===== src/rtl/srt_pkg.sv =====
// Shared parameters and types for the SRT radix-4 quotient converter.
package srt_pkg;

  localparam int unsigned WIDTH   = 26;
  localparam int unsigned NDIGITS = 13;
  localparam int unsigned CNT_W   = 4;

  typedef logic signed [2:0] digit_t;

  typedef enum logic [1:0] {
    S_IDLE  = 2'd0,
    S_ACCUM = 2'd1,
    S_DONE  = 2'd2
  } state_t;

endpackage


===== src/rtl/srt_otf_step.sv =====
// One on-the-fly conversion step: folds a radix-4 digit into the Q/QM pair (QM == Q - 1 ulp).
module srt_otf_step
  import srt_pkg::*;
(
  input  logic [WIDTH-1:0] i_q,
  input  logic [WIDTH-1:0] i_qm,
  input  digit_t           i_digit,
  output logic [WIDTH-1:0] o_q_next,
  output logic [WIDTH-1:0] o_qm_next
);

  logic       w_nonneg;
  logic       w_pos;
  logic [1:0] w_q_lo;
  logic [1:0] w_qm_lo;

  // d and 4+d share their low two bits; d-1 and 3+d likewise, so one pair serves both branches.
  assign w_nonneg = ~i_digit[2];
  assign w_pos    = w_nonneg & (i_digit[1:0] != 2'd0);
  assign w_q_lo   = i_digit[1:0];
  assign w_qm_lo  = i_digit[1:0] - 2'd1;

  assign o_q_next  = w_nonneg ? {i_q[WIDTH-3:0], w_q_lo}  : {i_qm[WIDTH-3:0], w_q_lo};
  assign o_qm_next = w_pos    ? {i_q[WIDTH-3:0], w_qm_lo} : {i_qm[WIDTH-3:0], w_qm_lo};

endmodule


===== src/rtl/srt_quotient_converter.sv =====
// Accumulates 13 radix-4 SRT quotient digits into a 26-bit binary quotient with a valid/ready output.
module srt_quotient_converter
  import srt_pkg::*;
(
  input  logic             clk,
  input  logic             rst_n,
  input  logic             start,
  input  logic             digit_valid,
  input  logic [2:0]       digit,
  input  logic             rem_neg,
  output logic             digit_ready,
  output logic [WIDTH-1:0] quotient,
  output logic             q_valid,
  input  logic             q_ready,
  output logic             digit_err
);

  state_t           r_state;
  state_t           w_state_next;
  logic [WIDTH-1:0] r_q;
  logic [WIDTH-1:0] r_qm;
  logic [CNT_W-1:0] r_count;
  logic             r_digit_ready;
  logic [WIDTH-1:0] r_quotient;
  logic             r_q_valid;
  logic             r_digit_err;

  logic             w_illegal;
  digit_t           w_digit_eff;
  logic             w_accept;
  logic             w_last;
  logic             w_load;
  logic [WIDTH-1:0] w_q_next;
  logic [WIDTH-1:0] w_qm_next;

  // The unused encoding -4 is absorbed as a zero digit and flagged.
  assign w_illegal   = (digit == 3'b100);
  assign w_digit_eff = w_illegal ? digit_t'(3'b000) : digit_t'(digit);

  srt_otf_step u_otf_step (
    .i_q       (r_q),
    .i_qm      (r_qm),
    .i_digit   (w_digit_eff),
    .o_q_next  (w_q_next),
    .o_qm_next (w_qm_next)
  );

  always_ff @(posedge clk or negedge rst_n) begin
    if (!rst_n) r_state <= S_IDLE;
    else        r_state <= w_state_next;
  end

  always_comb begin
    w_state_next = r_state;
    w_accept     = 1'b0;
    w_last       = 1'b0;
    w_load       = 1'b0;
    case (r_state)
      S_IDLE: begin
        if (start) begin
          w_load       = 1'b1;
          w_state_next = S_ACCUM;
        end
      end
      S_ACCUM: begin
        w_accept = digit_valid;
        w_last   = digit_valid && (r_count == CNT_W'(NDIGITS - 1));
        if (w_last) w_state_next = S_DONE;
      end
      S_DONE: begin
        if (q_ready) w_state_next = S_IDLE;
      end
      default: w_state_next = S_IDLE;
    endcase
  end

  // Datapath and registered outputs.
  always_ff @(posedge clk or negedge rst_n) begin
    if (!rst_n) begin
      r_q           <= '0;
      r_qm          <= '0;
      r_count       <= '0;
      r_quotient    <= '0;
      r_q_valid     <= 1'b0;
      r_digit_ready <= 1'b0;
      r_digit_err   <= 1'b0;
    end else begin
      r_q_valid     <= (w_state_next == S_DONE);
      r_digit_ready <= (w_state_next == S_ACCUM);
      if (w_load) begin
        r_q         <= '0;
        r_qm        <= '1;
        r_count     <= '0;
        r_digit_err <= 1'b0;
      end else if (w_accept) begin
        r_q         <= w_q_next;
        r_qm        <= w_qm_next;
        r_count     <= r_count + CNT_W'(1);
        r_digit_err <= r_digit_err | w_illegal;
        if (w_last) r_quotient <= rem_neg ? w_qm_next : w_q_next;
      end
    end
  end

  assign digit_ready = r_digit_ready;
  assign quotient    = r_quotient;
  assign q_valid     = r_q_valid;
  assign digit_err   = r_digit_err;

endmodule


===== config.mk =====
export PLATFORM = ihp-sg13g2
export DESIGN_NAME = srt_quotient_converter
export DESIGN_NICKNAME = d
export VERILOG_FILES = /design/src/rtl/srt_pkg.sv /design/src/rtl/srt_otf_step.sv /design/src/rtl/srt_quotient_converter.sv
export SDC_FILE = /design/constraint.sdc
export NUM_CORES = 1
export LEC_CHECK = 0
export ABC_CLOCK_PERIOD_IN_PS = 3100
export BUFFER_PORTS_ARGS = -buffer_cell sg13g2_buf_4
export CAP_MARGIN = 20
export CORE_UTILIZATION = 60
export DETAILED_ROUTE_END_ITERATION = 10
export PLACE_DENSITY_LB_ADDON = 0.15
export SLEW_MARGIN = 10
export SYNTH_ARGS = -nofsm -noshare
export SYNTH_HDL_FRONTEND = slang
export SYNTH_SLANG_ARGS = --single-unit

===== constraint.sdc =====
create_clock -name clk -period 3.1 [get_ports clk]
set_input_delay 0.465 -clock clk [delete_from_list [all_inputs] [get_ports clk]]
set_output_delay 0.465 -clock clk [all_outputs]
set_load 0.05 [all_outputs]

==> flow_summary.ini, run 1 <==
[layout]
final_nets = 447
diodes = 0
layout-drive-gt1-share_pct = 12.4
syn2layout_area_growth_pct = 15.2
final_util_pct = 71.3

[placed_design]
dp_hpwl_um = 8460
routabilityCongestion = 0.499
dp_worst_setup_slack_ns = 1.09
portBuffers = 37

[floorplanning]
ioPinCount = 38
n_tap_cell = 0
start_util_pct = 61.9
die-area_mm2 = 0.0207
rows = 28
die_x_um = 144
die_h_um = 144
core_mm2 = 0.0115

[cts]
cts_buffers = 17
clk_pin_slew_ns = 0.04
cts_tree = built
h-tree-depth = 4
cts_setup_buffers = 0
cts_max_path_buffers = 2
cts_hold_buf = 0
cts-root-buf = buf_4
worstSkewPairLatency_ns = 0.34
cts_sinks = 81
cts_resized = 0

[synthesis]
avgSynthCellArea_um2 = 19.4
ys_ff_latch = 81
synth_fp_nets = 375
syn_inst = 366
ys_warn_count = 1
synth.yosys.seq_area_share_pct = 55.9
synth_flop_cell = dfrbpq_1
ys_types = 24
synth_area_mm2 = 0.00710

[power_and_ir_drop]
leakagePower_nw = 263
p_sw_share_pct = 26.5
power_mw = 3.83
power_frac_comb_pct = 25.3
pwr_density_cell_mw_per_mm2 = 468
clockPowerShare_pct = 17.8
p_seq_share_pct = 56.9
switching_power_mw = 1.01
peakVddDrop_mv = 4.03
p_int_mw = 2.82

[global_routing]
grt_pass1_wl_um = 18900
grt.metal2_usage_pct = 20.8
grtUsagemetal3_pct = 12.9
grt_antenna_before_repair = 0
top_usage_layer = Metal2
grt_use_metal4_pct = 0
gr-total-overflow = 0
grt_max_degree = 17
grt_pass1_vias = 3020
grt_usage_pct = 8.21

[timing]
worstMarginPinSlew_ns = 0.696
rsz0062_at_grt = no
drv_slew = 0
drv_fanout = 1
skew_ns = 0.00643
final.setup.tns_ns = 0
post-route-period-util_pct = 55.2
setup_viol = 0
post-route-min-period_ns = 1.71
fmax_ghz = 0.585
maxSlewHeadroom_pct = 72.2
finalHoldViolCount = 0
worst_slack_ns = 1.39

[critical_path]
cp_top_family = simple AND/OR/NAND/NOR gates
crit_start = r_count[0]
crit_fanout = 8
critPathRequiredTime_ns = 3.32
endpoint_kind = flip-flop
reg2regPathDepth = 5
crit_path_start_kind = flip-flop
r2r-start = r_count[0]
path_class = flip-flop to flip-flop
crit_arrival_ns = 1.93
cp.depth = 5
crit_chain = nand2b_1 -> nor4_1 -> buf_4 -> buf_2 -> mux2_1
crit_path_top_delay_cell = nor4_1
slowest_delay_ns = 0.57
crit_buf_inv = 2

[routing]
wl_per_cell_um = 25.4
vias = 2885
drc_errors = 0
drt_wl_total_um = 11500
drt_first_iter_violations = 232
final_antenna_net_count = 0
via_per_inst = 6.40
firstDrtPassIters = 5

[hold_path]
hold-path-cell-count = 2
hold_path.class = flip-flop to flip-flop
holdCritStartpoint = digit_err

[run_status]
violations = max-fanout violations
outcome = complete, but fails checks

[run]
max-cap-violations = 0
-- through the flow --
stage	std cells	hold slack, ns	instance area [µm²]
6_report	451	0.296	8180
5_1_grt	451	0.292	8180
4_1_cts	451	0.302	8180
3_5_place_dp	419	0.293	7710
3_3_place_gp	419	0.286	7710
2_1_floorplan	366	0.274	7100
-- final cells by class --
cell class	count	area (µm²)
flip-flops and latches	81	3970
clock buffers	17	392
multi-input cells	209	2610
inverters	48	261
repair buffers	81	865
fillers	520	3300
clock inverters	15	81.6
-- path summary, 6_finish.rpt --
path                                endpoint  slack, ns
max in group asynchronous            r_q[17]       2.03
worst min register to register     digit_err       0.30
worst max register to register  quotient[14]       1.39
min in group asynchronous         r_count[3]       0.32
worst max-delay path            quotient[14]       1.39
worst min-delay path               digit_err       0.30
-- flip-flops by register name, summed over array words and instances, names as in the netlist --
signal,flops
r_count,4
r_qm,24
digit_err,1
quotient,26
r_q,24
q_valid,1
r_state,1
-- tightest hold or removal path, stage by stage, from the launching register on --
cell and delay (ns):
dfrbpq_1 0.18, inv_1 0.03, a21oi_1 0.05
-- per-layer routing --
metal	wire length, µm	vias to the layer above
Metal5	35	-
Metal3	5340	55
Metal1	-	1502
Metal4	174	5
Metal2	5920	1323
-- Yosys cell counts, types with 2 or more instances --
| library cell | n | area [µm²] |
|---|---|---|
| a21o_1 | 3 | 38.1 |
| a21oi_1 | 6 | 54.4 |
| a22oi_1 | 44 | 477 |
| and2_1 | 4 | 36.3 |
| buf_1 | 19 | 138 |
| buf_2 | 5 | 45.4 |
| buf_4 | 2 | 29.0 |
| buf_8 | 2 | 47.2 |
| dfrbpq_1 | 81 | 3970 |
| inv_1 | 48 | 261 |
| mux2_1 | 68 | 1230 |
| nand2_1 | 4 | 29.0 |
| nand2b_1 | 3 | 27.2 |
| nand3_1 | 2 | 18.1 |
| nand3b_1 | 2 | 25.4 |
| nor2_1 | 9 | 65.3 |
| nor2b_1 | 2 | 18.1 |
| nor3_1 | 2 | 18.1 |
| o21ai_1 | 52 | 472 |
| or2_1 | 2 | 18.1 |
| xnor2_1 | 3 | 43.5 |
-- placed cells by master, fill, tap and decap left out, drive strengths merged --
| master | Yosys | final |
|---|---|---|
| nand3 | 2 | 2 |
| nor2 | 9 | 9 |
| xor2 | 1 | 1 |
| or2 | 2 | 2 |
| o21ai | 52 | 52 |
| dfrbpq | 81 | 81 |
| a22oi | 44 | 44 |
| a21o | 3 | 3 |
| nand3b | 2 | 2 |
| mux2 | 68 | 68 |
| nor4 | 1 | 1 |
| nor3 | 2 | 2 |
| nand4 | 1 | 1 |
| inv | 48 | 63 |
| and2 | 4 | 4 |
| nand2b | 3 | 3 |
| a21oi | 6 | 6 |
| buf | 28 | 98 |
| xnor2 | 3 | 3 |
| nand2 | 4 | 4 |
| nor2b | 2 | 2 |
-- cell families after synthesis --
family / after synthesis / synth area share, %
flip-flops: 81 / 55.9
multiplexers: 68 / 17.4
AO/OA/AOI/OAI: 105 / 14.7
buffers and inverters: 76 / 7.33
XOR/XNOR: 4 / 0.818
AND/OR/NAND/NOR: 32 / 3.91
-- power groups by stage --
stage | Clock (mW) | Sequential [mW] | Combinational (mW)
after floorplan | 0 | 2.32 | 0.515
after global placement | 0 | 2.18 | 0.953
after detailed placement | 0 | 2.20 | 0.968
after CTS | 0.694 | 2.18 | 0.974
after global routing | 0.741 | 2.23 | 1.06
final | 0.682 | 2.18 | 0.969
Note: power is estimated with default switching activity, not from simulation.
==> run 2: changes to the inputs <==
--- a/config.mk
+++ b/config.mk
@@ -5,10 +5,11 @@
 export SDC_FILE = /design/constraint.sdc
 export NUM_CORES = 1
 export LEC_CHECK = 0
-export ABC_CLOCK_PERIOD_IN_PS = 3100
+export ABC_AREA = 1
+export ABC_CLOCK_PERIOD_IN_PS = 1500
 export BUFFER_PORTS_ARGS = -buffer_cell sg13g2_buf_4
 export CAP_MARGIN = 20
-export CORE_UTILIZATION = 60
+export CORE_UTILIZATION = 54
 export DETAILED_ROUTE_END_ITERATION = 10
 export PLACE_DENSITY_LB_ADDON = 0.15
 export SLEW_MARGIN = 10
==> constraint.sdc (replaced) <==
create_clock -name clk -period 1.5 [get_ports clk]
set_input_delay 0.225 -clock clk [delete_from_list [all_inputs] [get_ports clk]]
set_output_delay 0.225 -clock clk [all_outputs]
set_load 0.05 [all_outputs]
==> run 2 against run 1 <==
  * The flow still finishes with violations (max-fanout violations)
  * Area after synthesis increased by 13%
  * Power increased by 120%
  * Setup slack got worse by 1.1 ns
  * Clock power increased by 110%
  * Hold slack got worse by 0.25 ns
  * Wire length increased by 30%
  * Largest power group unchanged
  * Die area increased by 19%
  * Sequential share of layout area decreased by 4.2 points
  * Synthesized cell count increased by 43%
  * Design area increased by 9.6%
  * Critical path type unchanged
==> flow_summary.ini, run 2 <==
[timing]
fmax_ghz = 0.841
maxSlewHeadroom_pct = 89.1
holdWs_ns = 0.0430
final.setup.tns_ns = 0
finalHoldViolCount = 0
worst_slack_ns = 0.311
post-route-min-period_ns = 1.19
drv_fanout = 1
setup_viol = 0
drv_slew = 0
post-route-period-util_pct = 79.3
worstMarginPinSlew_ns = 0.274
rsz0062_at_grt = no
skew_ns = 0.00365

[global_routing]
top_usage_layer = Metal2
grt.metal2_usage_pct = 22.1
grt_use_metal4_pct = 0.260
grt_usage_pct = 8.78
gr-total-overflow = 0
grt_antenna_before_repair = 0
grtUsagemetal3_pct = 13.7
grt_max_degree = 17
grt_pass1_wl_um = 25000
grt_pass1_vias = 3924

[floorplanning]
ioPinCount = 38
n_tap_cell = 0
die-area_mm2 = 0.0246
rows = 31
die_h_um = 157
start_util_pct = 56.3
die_x_um = 157
core_mm2 = 0.0142

[routing]
firstDrtPassIters = 4
drt_first_iter_violations = 265
drt_wl_total_um = 14900
via_per_inst = 6.00
final_antenna_net_count = 0
wl_per_cell_um = 23.7
vias = 3771
drc_errors = 0

[layout]
largest_register_ffs = 26
syn2layout_area_growth_pct = 11.8
final_common_cell = nand2_1
multi_input_area_mm2 = 0.00325
diodes = 0
fin_cells = 628
final-seq-area_mm2 = 0.00397
finish.instance_area_mm2 = 0.00896
fillers = 746
mostFrequentLayoutCells = nand2_1 (157), dfrbpq_1 (81), nand3_1 (69), buf_1 (56), inv_1 (47)
layout-drive-gt1-share_pct = 16.6
final_util_pct = 63.0
final_nets = 624

[critical_path]
crit_arrival_ns = 1.40
r2r-start = r_state[0]
critPathRequiredTime_ns = 1.71
crit_start = r_state[0]
endpoint_kind = flip-flop
reg2regPathDepth = 8
r2r_slack_ns = 0.31
r2r-end = quotient[15]
path_class = flip-flop to flip-flop
crit_fanout = 8
crit_path_start_kind = flip-flop
crit_end = quotient[15]

[cts]
cts-root-buf = buf_4
cts_tree = built
clk_pin_slew_ns = 0.03
cts_buffers = 17
cts_sinks = 81
h-tree-depth = 4
cts_setup_buffers = 0
cts_resized = 0
cts_max_path_buffers = 2
worstSkewPairLatency_ns = 0.33
cts_hold_buf = 0

[synthesis]
synth_most_common_cell = nand2_1
syn_inst = 523
synth_area_mm2 = 0.00802
synthTopCellsByCount = nand2_1 (157), dfrbpq_1 (81), nand3_1 (69)
synth_fp_nets = 532
synth_flop_cell = dfrbpq_1
synth_area_leaders = dfrbpq_1 (49%), nand2_1 (14%), nand3_1 (7.8%)
avgSynthCellArea_um2 = 15.3
synth.yosys.seq_area_share_pct = 49.5
synth_top_area_share_pct = 49.5
ys_warn_count = 1
ys_ff_latch = 81
synth_area_leader_cell = dfrbpq_1
ys_types = 25

[run_status]
violations = max-fanout violations
outcome = complete, but fails checks

[placed_design]
dp_worst_setup_slack_ns = 0.299
numPlacedInstances = 596
portBuffers = 37
dp_hpwl_um = 11100
place_area_mm2 = 0.00849
routabilityCongestion = 0.472

[hold_path]
hold_path.class = input port to flip-flop

[power_and_ir_drop]
peakVddDrop_mv = 31.3
leakagePower_nw = 383
pwr_density_cell_mw_per_mm2 = 927
power_mw = 8.31

[run]
max-cap-violations = 0
-- run 2: cell type report --
cell class | count | area share (%)
flip-flops and latches | 81 | 44.3
multi-input cells | 375 | 36.3
repair buffers | 102 | 11.4
clock buffers | 17 | 4.37
inverters | 38 | 2.71
clock inverters | 15 | 0.911
-- run 2: worst min path at each step --
stage | from | end | slack, ns | depth (start not counted)
6_report | q_ready | q_valid | 0.04 | 2
5_1_grt | q_ready | q_valid | 0.03 | 2
4_1_cts | q_ready | q_valid | 0.03 | 2
3_5_place_dp | quotient[9] | quotient[9] | 0.29 | 2
3_3_place_gp | r_q[23] | r_q[23] | 0.28 | 2
2_1_floorplan | r_q[23] | r_q[23] | 0.27 | 2
-- run 2: cell families (layout without fill, tap and decap cells) --
family | count (synthesis) | count (layout) | share of synthesized area [%]
multiplexers | 1 | 1 | 0.226
flip-flops | 81 | 81 | 49.5
buffers and inverters | 67 | 172 | 9.94
XOR/XNOR | 2 | 2 | 0.362
AND/OR/NAND/NOR | 315 | 315 | 33.0
AO/OA/AOI/OAI | 57 | 57 | 7.03
-- run 2: report_power, final --
part | internal (mW) | total, mW | switching (mW)
Clock | 0.834 | 1.43 | 0.599
Combinational | 0.927 | 2.35 | 1.42
Sequential | 4.12 | 4.53 | 0.410
Total | 5.88 | 8.31 | 2.43
-- run 2: routing by layer --
layer | routed length (µm) | vias to the layer above
Metal1 | - | 1951
Metal2 | 7410 | 1681
Metal3 | 6540 | 134
Metal4 | 888 | 5
Metal5 | 24 | -
-- run 2: worst max-delay path, stage by stage, from the launching register on --
cell and delay [ns]:
dfrbpq_1 0.21, inv_4 0.04, nor2_2 0.07, inv_1 0.05, nor3_2 0.10, buf_2 0.17, buf_1 0.22, nand3_1 0.15
nand2_1 0.05
==> run 3: changes to the inputs <==
--- a/config.mk
+++ b/config.mk
@@ -5,11 +5,11 @@
 export SDC_FILE = /design/constraint.sdc
 export NUM_CORES = 1
 export LEC_CHECK = 0
-export ABC_AREA = 1
-export ABC_CLOCK_PERIOD_IN_PS = 1500
+export ABC_AREA = 0
+export ABC_CLOCK_PERIOD_IN_PS = 1100
 export BUFFER_PORTS_ARGS = -buffer_cell sg13g2_buf_4
 export CAP_MARGIN = 20
-export CORE_UTILIZATION = 54
+export CORE_UTILIZATION = 58
 export DETAILED_ROUTE_END_ITERATION = 10
 export PLACE_DENSITY_LB_ADDON = 0.15
 export SLEW_MARGIN = 10
==> constraint.sdc (replaced) <==
create_clock -name clk -period 1.1 [get_ports clk]
set_input_delay 0.165 -clock clk [delete_from_list [all_inputs] [get_ports clk]]
set_output_delay 0.165 -clock clk [all_outputs]
set_load 0.05 [all_outputs]
==> run 3 against run 2 <==
  * Fmax grew 13%
  * Register-to-register slack got worse by 0.27 ns
  * Utilization is 11 points higher
  * Critical endpoint is now r_q[21]
  * Die area fell by 14%
  * Power is 32% higher
  * Sequential power rose by 36%
  * Setup slack got worse by 0.27 ns
  * Clock power rose by 34%
  * Global-route usage shrank 0.72 points
  * Design area down 3.5%
  * The run still ends with max-fanout violations unresolved
==> flow_summary.ini, run 3 (synthesis gave the netlist of run 1 again) <==
[routing]
wl_per_cell_um = 25.2
drt_wl_total_um = 11900
wl_metal2_um = 6270
routed-wl-metal3_um = 5470
firstDrtPassIters = 4
drt_first_iter_violations = 175
highest_layer = Metal4
via_per_inst = 6.23
route.metal4.wl_um = 179
vias = 2946
final_antenna_net_count = 0
drc_errors = 0

[timing]
maxSlewHeadroom_pct = 91.0
fmax_ghz = 0.948
worstMarginPinSlew_ns = 0.225
drv_fanout = 1
drv_slew = 0
finalHoldViolCount = 0
post-route-min-period_ns = 1.05
post-route-period-util_pct = 95.9
final.setup.tns_ns = 0
setup_viol = 0
skew_ns = 0.00582

[placed_design]
routabilityCongestion = 0.477
portBuffers = 37
dp_hpwl_um = 8990

[layout]
final-seq-area_mm2 = 0.00397
diodes = 0
final_common_cell = dfrbpq_1
layout-drive-gt1-share_pct = 19.5
final_util_pct = 74.3
syn2layout_area_growth_pct = 21.8
fillers = 472
final_nets = 469
largest_register_ffs = 26
multi_input_area_mm2 = 0.00262
mostFrequentLayoutCells = dfrbpq_1 (79), mux2_1 (68), inv_1 (63), o21ai_1 (52), buf_4 (46)

[run_status]
violations = max-fanout violations
outcome = complete, but fails checks

[critical_path]
crit_fanout = 7
endpoint_kind = flip-flop
crit_arrival_ns = 1.27
r2r_slack_ns = 0.05
path_class = flip-flop to flip-flop
critPathRequiredTime_ns = 1.32
crit_path_start_kind = flip-flop

[run]
max-cap-violations = 0

[floorplanning]
core_mm2 = 0.0116
ioPinCount = 38
die_h_um = 146
die_x_um = 146
die-area_mm2 = 0.0212
n_tap_cell = 0
start_util_pct = 61.0
rows = 28

[cts]
h-tree-depth = 4
cts_tree = built
clk_pin_slew_ns = 0.03
worstSkewPairLatency_ns = 0.33
cts_sinks = 81
cts_buffers = 17
cts-root-buf = buf_4
cts_max_path_buffers = 2

[power_and_ir_drop]
pwr_density_cell_mw_per_mm2 = 1270
peakVddDrop_mv = 14.9
leakagePower_nw = 262

[global_routing]
gr-total-overflow = 0
grt_pass1_wl_um = 19600
grt_antenna_before_repair = 0
grt_pass1_vias = 3169
grt_max_degree = 17
grt_usage_pct = 8.07

[hold_path]
hold_path.class = input port to asynchronous set/reset pin
==> run 3: final timing paths <==
kind,start,endpoint,cells after the start
max,r_state[0],r_q[21],6
min in group clk,digit[2],digit_err,3
max in group asynchronous,rst_n,r_q[4],3
min reg2reg,digit_err,digit_err,2
max reg2reg,r_state[0],r_q[21],6
min,rst_n,r_state[0],1
==> run 3: where the power goes <==
part / switching [mW] / internal, mW / total [mW]
Clock: 0.785 / 1.14 / 1.92
Combinational: 1.55 / 1.39 / 2.93
Sequential: 0.596 / 5.55 / 6.15
==> run 3: cell type report <==
type                       count  share of cell area, %
timing repair buffer         103                   15.3
multi-input combinational    209                   30.3
clock buffer                  17                   4.53
clock inverter                15                  0.944
sequential                    81                   45.9
inverter                      48                   3.02
==> run 3: worst max-delay path, stage by stage (launching register included) <==
cell and delay, ns:
dfrbpq_2 0.22, nor2b_1 0.16, a22oi_1 0.12, buf_2 0.15, buf_2 0.13, a22oi_1 0.12
inv_1 0.04
==> run 3: metrics by stage <==
step | total power, mW | area [µm²] | std cells | setup slack [ns] | hold WS (ns)
2_1_floorplan | 7.99 | 7120 | 366 | 0.0290 | 0.262
5_1_grt | 11.5 | 8650 | 473 | -0.00707 | 0.0157
6_report | 11.0 | 8650 | 473 | 0.0450 | 0.0478
4_1_cts | 11.0 | 8630 | 473 | 0.0177 | 0.0392
3_3_place_gp | 9.02 | 8160 | 441 | 0.00335 | 0.283
3_5_place_dp | 9.11 | 8160 | 441 | -0.0170 | 0.286
==> run 3: routing by layer <==
layer	vias up	global-route usage, %
Metal5	-	0
Metal4	0	0
Metal1	1542	-
Metal2	1359	19.8
Metal3	45	13.3
==> run 3: what timing repair did <==
item,in CTS,in global routing
hold buffers,0,0
endpoints found under the hold margin,0,0
setup endpoints to repair,0,27
resized for setup,0,3
setup buffers,0,0
